## config.mk

```make
export PLATFORM = asap7
export DESIGN_NAME = bus_arbiter
export DESIGN_NICKNAME = d
export VERILOG_FILES = /design/src/rtl/bus_arbiter.sv
export SDC_FILE = /design/constraint.sdc
export NUM_CORES = 1
export LEC_CHECK = 0
export ABC_AREA = 1
export BUFFER_PORTS_ARGS = -buffer_cell BUFx2_ASAP7_75t_R
export CAP_MARGIN = 0
export CELL_PAD_IN_SITES_DETAIL_PLACEMENT = 0
export CELL_PAD_IN_SITES_GLOBAL_PLACEMENT = 1
export CORE_UTILIZATION = 44
export CORNER = TC
export CTS_CLUSTER_DIAMETER = 5
export DETAILED_ROUTE_END_ITERATION = 8
export PLACE_DENSITY = 0.79
export SYNTH_ARGS = -nofsm -noshare
export SYNTH_HDL_FRONTEND = slang
export SYNTH_SLANG_ARGS = --single-unit
```

## constraint.sdc

```tcl
# times in ps, capacitances in fF
create_clock -name clk -period 410 [get_ports clk]
set_clock_uncertainty 20 [all_clocks]
set_input_delay 61.5 -clock clk [delete_from_list [all_inputs] [get_ports clk]]
set_output_delay 61.5 -clock clk [all_outputs]
set_load 3 [all_outputs]
```

## src/rtl/bus_arbiter.sv

```systemverilog
// Round-robin bus arbiter with one-cycle release turnaround and an optional grant watchdog.
// Define BUS_ARBITER_WATCHDOG_EN to build in the watchdog counter; otherwise watchdog is tied low.
`timescale 1ns/1ps
module bus_arbiter #(
    parameter int N_MASTERS       = 4,
    parameter int WATCHDOG_CYCLES = 255
) (
    input  logic                 clk,
    input  logic                 rst,
    input  logic [N_MASTERS-1:0] bus_req,
    output logic [N_MASTERS-1:0] bus_grant,
    input  logic                 fc_bus,
    output logic                 watchdog,
    output logic [2:0]           owner,
    output logic                 busy
);

    typedef enum logic [1:0] {
        IDLE    = 2'd0,
        GRANTED = 2'd1,
        RELEASE = 2'd2
    } state_t;

    localparam logic [15:0] WD_LAST = 16'(WATCHDOG_CYCLES - 1);

    state_t               state;
    state_t               state_nxt;
    logic [7:0]           req_ext;
    logic [3:0]           cand;
    logic [2:0]           winner;
    logic                 win_vld;
    logic [N_MASTERS-1:0] win_onehot;
    logic                 grant_start;
    logic                 owner_drop;

    assign req_ext     = 8'(bus_req);
    assign win_onehot  = {{(N_MASTERS-1){1'b0}}, 1'b1} << winner;
    assign grant_start = (state == IDLE) && win_vld;
    assign owner_drop  = (state == GRANTED) && !req_ext[owner];
    assign busy        = |bus_grant;

    // Scan from owner+N down to owner+1 so the nearest requester after owner wins;
    // owner itself (offset N) is only taken when it is the sole requester.
    always_comb begin
        winner  = owner;
        win_vld = 1'b0;
        cand    = '0;
        for (int i = N_MASTERS; i >= 1; i--) begin
            cand = {1'b0, owner} + 4'(i);
            if (cand >= 4'(N_MASTERS)) begin
                cand = cand - 4'(N_MASTERS);
            end
            if (req_ext[cand[2:0]]) begin
                winner  = cand[2:0];
                win_vld = 1'b1;
            end
        end
    end

    always_comb begin
        state_nxt = state;
        case (state)
            IDLE:    if (win_vld) state_nxt = GRANTED;
            GRANTED: if (!req_ext[owner]) state_nxt = RELEASE;
            RELEASE: state_nxt = IDLE;
            default: state_nxt = IDLE;
        endcase
    end

    always_ff @(posedge clk or negedge rst) begin
        if (!rst) begin
            state     <= IDLE;
            bus_grant <= '0;
            owner     <= 3'(N_MASTERS - 1);
        end else begin
            state <= state_nxt;
            if (grant_start) begin
                bus_grant <= win_onehot;
                owner     <= winner;
            end else if (owner_drop) begin
                bus_grant <= '0;
            end
        end
    end

`ifdef BUS_ARBITER_WATCHDOG_EN
    logic [15:0] wd_cnt;
    logic        wd_done;

    // The counter stops for the rest of the tenure once fc_bus is seen or the pulse has fired.
    always_ff @(posedge clk or negedge rst) begin
        if (!rst) begin
            wd_cnt   <= '0;
            wd_done  <= 1'b0;
            watchdog <= 1'b0;
        end else begin
            watchdog <= 1'b0;
            if (grant_start) begin
                wd_cnt  <= '0;
                wd_done <= 1'b0;
            end else if (state == GRANTED && !wd_done) begin
                if (fc_bus) begin
                    wd_done <= 1'b1;
                end else if (wd_cnt == WD_LAST) begin
                    wd_done  <= 1'b1;
                    watchdog <= req_ext[owner];
                end else begin
                    wd_cnt <= wd_cnt + 16'd1;
                end
            end
        end
    end
`else
    logic unused_wd;
    assign unused_wd = ^{fc_bus, WD_LAST};
    assign watchdog  = 1'b0;
`endif

endmodule

```

==> impl_metrics.py, run 1 <==
metrics = {
    "floorplan": {
        "top_level_ports": 16,
        "core.rowCount": 20,
        "core-area_um2": 30.0,
        "die_x_um": 7.61,
        "dieArea_um2": 58.0,
        "start_util_pct": 46.2,
        "die_h_um": 7.61,
    },
    "detailed_routing": {
        "detail-route-antenna-nets": 0,
        "drc": 0,
        "avgRoutedWirePerCell_um": 1.23,
        "vias_per_cell": 5.25,
        "routed_wl_um": 217,
        "m4WireLength_um": 13,
        "wl_m2_um": 82,
        "first_iter_violations": 11,
        "routed-wl-m3_um": 111,
        "routed-via-count": 930,
        "drt_first_pass_iters": 5,
    },
    "clock_tree": {
        "cts.sink_count": 9,
        "cts_made_buffers": 3,
        "cts.htree.levels": 1,
        "cts.root.buffer_cell": "BUFx2",
        "clock_latency_ps": 38,
        "cts.path.max_buffers": 2,
        "cts.reportedPaths.clkPinSlew_ps": 18,
        "cts_tree": "done",
    },
    "min_path": {
        "hold_removal_path_class": "primary input to async pin",
    },
    "final_layout": {
        "area_added_between_synthesis_and_finish_pct": 15.6,
        "num-nets-final": 145,
        "layout-drive-gt1-share_pct": 25.5,
        "layout.cells.most_common_list": "18 x OAI21x1, 18 x BUFx2, 17 x INVx1",
        "final_cell_area_um2": 16.0,
        "layout.core_utilization_pct": 53.3,
        "n_antenna_cell": 0,
    },
    "sta": {
        "final-hold-violation-count": 0,
        "setup_viol_count_final": 0,
        "setup_tns_ps": 0,
        "finalCritPeriodShare_pct": 84.9,
        "drv_slew": 0,
        "tightest_slew_ps": 78.8,
        "timing.max_slew.rel_slack_pct": 75.4,
        "rsz0062_at_grt": "false",
        "hold-worst-slack_ps": 14.1,
        "fmax_ghz": 2.87,
        "min_period_ps": 348,
    },
    "synthesis": {
        "yosysUniqueCellTypes": 22,
        "yosys_register_bits": 9,
        "yosys_warnings": 1,
        "sequential_fraction_of_the_synthesis_area_pct": 24.6,
        "avgSynthCellArea_um2": 0.123,
        "synthesis.area_um2": 13.9,
        "syn-instance-count": 113,
    },
    "critical_path": {
        "cp_num_buf_inv": 3,
        "cp_data_required_time_ps": 410,
        "slowest_delay_ps": 55,
        "critPathMaxFanout": 17,
        "cpLargestDelayFamily": "buffers and inverters",
        "setup.worst_path.end_class": "flip-flop",
        "timing.critical_path.arrival_ps": 348,
        "slowest_stage": "DFFASRHQNx1",
        "critPathLaunchType": "flip-flop",
        "path_common_cell": "OAI21x1",
        "setup.worst_path.class": "flip-flop to flip-flop",
        "critical_path.cell_chain": "BUFx3, XNOR2x1, INVx3, OAI21x1, INVx1, NAND2x1, NAND2x1, NOR2x1, OAI21x1, OAI21x1",
    },
    "global_route": {
        "globalRouteOverflowTotal": 0,
        "pin_count_of_the_biggest_net_entering_global_routing": 18,
        "first_global_vias": 929,
        "grt_pass1_wl_um": 385,
        "gr-usage-all-layers_pct": 5.03,
    },
    "placed_design": {
        "place.detailed.hpwl_um": 190,
        "gpl.final_weighted_congestion": 0.475,
        "place_area_um2": 15.7,
        "placement.io_buffers": 13,
    },
    "power": {
        "cellPowerDensity_nw_per_um2": 19200,
        "ir_worst_vdd_mv": 7.25,
        "design_power_total_mw": 0.307,
        "leakage_nw": 10.3,
    },
    "status": {
        "run_status": "finished, final reports clean",
    },
    "flow_run": {
        "drv_cap": 0,
    },
}
==> synthesized netlist by cell type (all sizes together) <==
library cell,count,share of area (%)
INV,21,7.9
OAI21,18,15
NAND2,17,12
NOR2,12,8.4
AOI21,10,8.4
DFFASRHQN,9,25
NAND3,7,8.1
AND2,5,3.2
BUF,5,6.7
OR3,2,1.3
OR4,2,1.5
AND3,1,0.63
OA21,1,0.74
TIEHI,1,0.32
TIELO,1,0.32
XNOR2,1,1.3
==> final cells by class <==
| type | instances | area, µm² |
|---|---|---|
| Timing Repair Buffer | 17 | 1.28 |
| Tap cell | 40 | 1.17 |
| Multi-Input combinational cell | 76 | 8.34 |
| Inverter | 21 | 1.09 |
| Tie cell | 10 | 0.437 |
| Sequential cell | 9 | 3.41 |
| Fill cell | 188 | 14.0 |
| Clock buffer | 4 | 0.292 |
==> flip-flops by register name, indices dropped and copies added (netlist names) <==
register,count
bus_grant,4
owner,3
state,2
==> timing repair <==
item / 4_1_cts / 5_1_grt
hold buffers: 1 / 0
endpoints found under the hold margin: 7 / 0
resized for setup: 0 / 0
setup buffers: 0 / 0
==> report_power, final <==
group	switching [mW]	internal [mW]
clock network	0.00887	0.00985
logic	0.165	0.0803
registers	0.00671	0.0358
==> stage by stage <==
stage	setup WS (ps)	instances
3_3_place_gp	62.2	172
5_1_grt	52.2	177
2_1_floorplan	82.6	121
6_report	61.9	177
3_5_place_dp	60.2	172
4_1_cts	63.4	177
==> cells by family after synthesis <==
family / Yosys count / synth area share, %
buffers and inverters: 26 / 14.6
AO/OA/AOI/OAI: 29 / 24.3
flip-flops: 9 / 24.6
other: 2 / 0.631
XOR/XNOR: 1 / 1.26
AND/OR/NAND/NOR: 46 / 34.6
==> layer usage <==
| layer | GRT usage (%) | part of all wire, % |
|---|---|---|
| M2 | 10.8 | 38 |
| M6 | 0 | 0 |
| M5 | 1.44 | 4.6 |
| M4 | 1.63 | 6.0 |
| M3 | 10.6 | 51 |
| M7 | 0 | 0 |
==> path summary, 6_finish.rpt <==
check / slack (ps) / from / cells after the start / end
max: 62 / owner[0] / 10 / bus_grant[1]
min: 14 / rst / 2 / bus_grant[2]
max reg2reg: 62 / owner[0] / 10 / bus_grant[1]
min reg2reg: 54 / state[0] / 2 / state[0]
max in group asynchronous: 322 / rst / 2 / owner[0]
min in group clk: 54 / state[0] / 2 / state[0]
Note: power is estimated with default switching activity, not from simulation.
==> inputs of run 2 (changes only) <==
CORE_UTILIZATION = 40   (was 44)
PLACE_DENSITY = 0.76   (was 0.79)
clock period = 300 ps   (was 410 ps; I/O delays follow)
==> impl_metrics.py, run 2 (synthesis results as in run 1) <==
metrics = {
    "status": {
        "run_status": "finished with violations",
        "failing_checks": "setup timing",
    },
    "critical_path": {
        "cp_data_required_time_ps": 300,
        "cp_num_buf_inv": 3,
        "setup.worst_path.class": "flip-flop to flip-flop",
        "r2r-end": "bus_grant[0]",
        "timing.rr.start": "owner[0]",
        "setup.worst_path.end_class": "flip-flop",
        "slowest_delay_ps": 67,
        "timing.critical_path.arrival_ps": 308,
        "critPathLaunchType": "flip-flop",
        "cpLargestDelayFamily": "compound AO/OA/AOI/OAI gates",
        "critical_path.cell_chain": "BUFx6f, BUFx6f, NAND2x2, OAI21x1, OAI21x1, OAI21x1, OAI21x1, BUFx3, NAND3x1, OAI21x1",
        "worst-r2r-setup-slack_ps": -8,
        "slowest_stage": "DFFASRHQNx1",
        "critPathMaxFanout": 6,
        "worstRegToRegCells": 10,
        "path_common_cell": "OAI21x1",
    },
    "global_route": {
        "first_global_vias": 1033,
        "globalRouteOverflowTotal": 0,
        "grt_pass1_wl_um": 434,
        "pin_count_of_the_biggest_net_entering_global_routing": 11,
        "gr-usage-all-layers_pct": 5.60,
    },
    "final_layout": {
        "fill_cells": 206,
        "num-nets-final": 163,
        "area_added_between_synthesis_and_finish_pct": 32.7,
        "final_cell_area_um2": 18.4,
        "layout-drive-gt1-share_pct": 37.4,
        "n_antenna_cell": 0,
        "largest_registers": "bus_grant (4), owner (3), state (2)",
        "regMostFlops": "bus_grant",
        "largest_register_ffs": 4,
        "mostFrequentLayoutCell": "BUFx2",
        "layout.cells.most_common_list": "21 x BUFx2, 18 x OAI21x1, 16 x INVx1",
    },
    "floorplan": {
        "core-area_um2": 33.1,
        "die_h_um": 7.89,
        "dieArea_um2": 62.2,
        "die_x_um": 7.89,
        "top_level_ports": 16,
        "start_util_pct": 41.9,
        "core.rowCount": 21,
    },
    "sta": {
        "rsz0062_at_grt": "true",
        "setup_tns_ps": -26.9,
        "tightest_slew_ps": 60.9,
        "setup_viol_count_final": 4,
        "min_period_ps": 308,
        "final-hold-violation-count": 0,
        "finalCritPeriodShare_pct": 103,
        "drv_slew": 0,
        "fmax_ghz": 3.25,
        "finalWorstSetupSlack_ps": -7.69,
        "timing.max_slew.rel_slack_pct": 81.0,
    },
    "clock_tree": {
        "cts.root.buffer_cell": "BUFx2",
        "cts_made_buffers": 3,
        "cts_tree": "done",
        "cts.path.max_buffers": 2,
        "clock_latency_ps": 39,
        "cts.sink_count": 9,
        "cts.htree.levels": 1,
        "cts.reportedPaths.clkPinSlew_ps": 19,
    },
    "power": {
        "leakage_nw": 13.6,
        "pwr-share-clk_pct": 5.1,
        "psw_mw": 0.272,
        "internal_power_mw": 0.236,
        "ir_worst_vdd_mv": 11.8,
        "sw_frac_of_total_pct": 53.5,
        "cellPowerDensity_nw_per_um2": 27600,
        "design_power_total_mw": 0.508,
        "p_seq_share_pct": 10.8,
        "combinationalPowerShare_pct": 84.1,
    },
    "detailed_routing": {
        "avgRoutedWirePerCell_um": 1.23,
        "routed_wl_um": 243,
        "vias_per_cell": 5.16,
        "first_iter_violations": 13,
        "drc": 0,
        "routed-via-count": 1017,
        "drt_first_pass_iters": 2,
        "detail-route-antenna-nets": 0,
    },
    "placed_design": {
        "place.detailed.hpwl_um": 204,
        "gpl.final_weighted_congestion": 0.475,
        "placement.io_buffers": 13,
        "place_area_um2": 17.3,
    },
    "min_path": {
        "hold_removal_path_class": "primary input to async pin",
    },
    "flow_run": {
        "drv_cap": 0,
    },
}
-- run 2: changes by cell type in the layout (fill, tap and decap cells not counted), sizes merged --
cell	before	now
BUF	21	39
-- run 2: per-layer routing --
metal	wire length [µm]	global-route usage (%)	part of all wire, %	up-vias
M7	0	0	0	-
M6	0	0	0	0
M5	12	1.87	4.9	0
M4	11	1.60	4.5	15
M3	130	12.1	53	28
M2	89	11.6	37	549
M1	-	-	-	425
-- run 2: area by class of cell --
class / instances / area [µm²] / share of cell area, %
inverters: 21 / 1.11 / 6.02
well taps: 42 / 1.22 / 6.66
tie cells: 10 / 0.437 / 2.38
repair buffers: 35 / 3.22 / 17.5
clock buffers: 4 / 0.292 / 1.58
flip-flops and latches: 9 / 3.41 / 18.5
multi-input cells: 76 / 8.70 / 47.3
-- run 2: worst max path at each step --
stage | slack [ps] | endpoint | start | depth (start not counted)
detailed placement | -14 | bus_grant[1] | owner[0] | 10
CTS | -11 | bus_grant[0] | owner[0] | 10
finish | -8 | bus_grant[0] | owner[0] | 10
global route | -21 | bus_grant[3] | owner[0] | 10
global placement | -11 | bus_grant[1] | owner[0] | 10
floorplan | -22 | bus_grant[1] | owner[0] | 9
-- run 2: power by group through the flow --
stage	clock network (mW)	registers [mW]	logic, mW
final	0.0259	0.0551	0.427
after global routing	0.0273	0.0558	0.448
after CTS	0.0265	0.0551	0.423
after detailed placement	0	0.0552	0.407
after global placement	0	0.0549	0.402
after floorplan	0	0.0545	0.323
-- run 2: timing repair --
| action | CTS | global route |
|---|---|---|
| endpoints found under the setup margin | 6 | 7 |
| hold endpoints to repair | 9 | 0 |
| pin swaps | 7 | 4 |
| setup buffers | 1 | 0 |
| hold buffers | 3 | 0 |
| resized for setup | 4 | 3 |
| gates cloned | 1 | 0 |
-- run 2: stage by stage --
stage | setup WS, ps | utilization [%] | hold WS (ps) | cells
global placement | -11.0 | 52.3 | 26.9 | 188
global route | -20.9 | 55.6 | 8.38 | 197
finish | -7.69 | 55.6 | 8.67 | 197
detailed placement | -13.7 | 52.3 | 27.5 | 188
floorplan | -22.3 | - | -1.67 | 121
CTS | -10.8 | 54.9 | 6.72 | 197
-- run 2: tightest hold or removal path, delay by kind of cell --
family	cells	cell delay (ps)
buf+inv	3	51
==> inputs of run 3 (changes only) <==
CTS_CLUSTER_DIAMETER = unset   (was 5)
PLACE_DENSITY = unset   (was 0.76)
PLACE_DENSITY_LB_ADDON = 0.1   (was unset)
==> impl_metrics.py, run 3 (synthesis results as in run 1) <==
metrics = {
    "status": {
        "run_status": "finished with violations",
        "failing_checks": "setup timing",
    },
    "sta": {
        "finalCritPeriodShare_pct": 102,
        "setup_viol_count_final": 6,
        "rsz0062_at_grt": "true",
        "hold-worst-slack_ps": 10.5,
        "timing.max_slew.rel_slack_pct": 80.9,
        "finalWorstSetupSlack_ps": -6.97,
        "drv_slew": 0,
        "final-hold-violation-count": 0,
        "min_period_ps": 307,
        "tightest_slew_ps": 61.3,
        "setup_tns_ps": -27.9,
        "fmax_ghz": 3.26,
    },
    "placed_design": {
        "placement.io_buffers": 13,
        "place_area_um2": 17.7,
        "numPlacedInstances": 192,
        "gpl.final_weighted_congestion": 0.488,
        "place.detailed.hpwl_um": 207,
    },
    "critical_path": {
        "critPathLaunchType": "flip-flop",
        "setup.worst_path.class": "flip-flop to flip-flop",
        "setup.worst_path.end_class": "flip-flop",
        "r2r-end": "bus_grant[3]",
        "timing.rr.start": "owner[0]",
        "timing.critical_path.arrival_ps": 308,
        "worstRegToRegCells": 10,
        "critPathMaxFanout": 6,
        "worst-r2r-setup-slack_ps": -7,
        "cp_data_required_time_ps": 301,
    },
    "min_path": {
        "hold_removal_path_class": "primary input to async pin",
    },
    "final_layout": {
        "final_cell_area_um2": 18.3,
        "layout-drive-gt1-share_pct": 36.7,
        "num-nets-final": 166,
        "regMostFlops": "bus_grant",
        "mostFrequentLayoutCell": "BUFx2",
        "largest_register_ffs": 4,
        "ff_latch_area_um2": 3.41,
        "multi_input_area_um2": 8.34,
        "largest_registers": "bus_grant (4), owner (3), state (2)",
        "final_cell_count_no_fill": 200,
        "fill_cells": 206,
        "area_added_between_synthesis_and_finish_pct": 32.1,
        "layout.cells.most_common_list": "21 x BUFx2, 18 x OAI21x1, 15 x INVx1, 15 x NAND2x1, 14 x BUFx3",
        "n_antenna_cell": 0,
    },
    "detailed_routing": {
        "detail-route-antenna-nets": 0,
        "routed-via-count": 1021,
        "vias_per_cell": 5.11,
        "avgRoutedWirePerCell_um": 1.20,
        "routed_wl_um": 239,
        "first_iter_violations": 15,
        "drc": 0,
        "drt_first_pass_iters": 2,
    },
    "clock_tree": {
        "cts.sink_count": 9,
        "clock_latency_ps": 39,
        "cts.reportedPaths.clkPinSlew_ps": 17,
        "postCtsSetupBuffers": 0,
        "cts_tree": "done",
        "cts.path.max_buffers": 2,
        "cts.htree.levels": 1,
        "cts.root.buffer_cell": "BUFx2",
        "cts_made_buffers": 3,
    },
    "power": {
        "design_power_total_mw": 0.502,
        "ir_worst_vdd_mv": 14.5,
        "combinationalPowerShare_pct": 84.0,
        "sw_frac_of_total_pct": 52.6,
        "psw_mw": 0.264,
        "pwr-share-clk_pct": 5.1,
        "p_seq_share_pct": 10.9,
        "internal_power_mw": 0.238,
        "leakage_nw": 13.5,
        "cellPowerDensity_nw_per_um2": 27400,
    },
    "global_route": {
        "first_global_vias": 996,
        "gr-usage-all-layers_pct": 5.55,
        "pin_count_of_the_biggest_net_entering_global_routing": 12,
        "grt_pass1_wl_um": 425,
        "globalRouteOverflowTotal": 0,
    },
    "floorplan": {
        "core-area_um2": 33.1,
        "die_x_um": 7.89,
        "start_util_pct": 41.9,
        "dieArea_um2": 62.2,
        "core.rowCount": 21,
        "die_h_um": 7.89,
        "top_level_ports": 16,
    },
    "flow_run": {
        "drv_cap": 0,
    },
}
==> run 3: changes by cell type in the layout (fill, tap and decap cells not counted), sizes merged <==
cell  delta
BUF      +3
==> run 3: layout make-up <==
| cell class | count | area share [%] |
|---|---|---|
| Clock buffer | 4 | 1.59 |
| Inverter | 21 | 6.13 |
| Multi-Input combinational cell | 76 | 45.5 |
| Sequential cell | 9 | 18.6 |
| Tap cell | 42 | 6.69 |
| Tie cell | 10 | 2.39 |
| Timing Repair Buffer | 38 | 19.0 |
==> run 3: timing repair <==
item	4_1_cts	5_1_grt
pin swaps	2	1
gates resized for setup	0	1
hold buffers	3	0
endpoints found under the setup margin	6	7
hold endpoints to repair	9	0
cloned	0	1
==> run 3: worst max path at each step <==
stage                         from      endpoint  slack [ps]
after global placement    owner[0]  bus_grant[3]         -10
after global routing      owner[0]  bus_grant[1]         -17
after CTS                 owner[0]  bus_grant[1]          -8
after floorplan           owner[0]  bus_grant[1]         -22
after detailed placement  owner[0]  bus_grant[3]         -14
final                     owner[0]  bus_grant[3]          -7
==> run 3: critical path, cell delays in order, from the launching register on <==
cell,delay (ps)
DFFASRHQNx1,65
BUFx6f,29
XNOR2x1,34
INVx3,20
NOR2x2,13
INVx1,18
NAND3x1,16
BUFx3,23
AOI21x1,14
OAI21x1,19
OAI21x1,16
==> run 3: power groups by stage <==
stage	combinational, mW	sequential (mW)	clock [mW]
final	0.422	0.0547	0.0256
after global routing	0.443	0.0554	0.0275
after CTS	0.425	0.0543	0.0261
after detailed placement	0.423	0.0551	0
after global placement	0.419	0.0549	0
after floorplan	0.323	0.0545	0
==> run 3: metal layers <==
metal  up-vias  GRT usage [%]  share of wire (%)  wire (µm)
M4          16           2.01                5.9         14
M7           -              0                  0          0
M2         538           12.8                 39         93
M1         431              -                  -          -
M6           0              0                  0          0
M5           0           1.80                4.2         10
M3          36           10.6                 51        121
==> run 3: per-stage QoR <==
step	utilization [%]	setup slack (ps)
finish	55.4	-6.97
global route	55.4	-17.3
CTS	55.1	-7.68
detailed placement	53.6	-13.8
global placement	53.6	-9.88
floorplan	-	-22.3
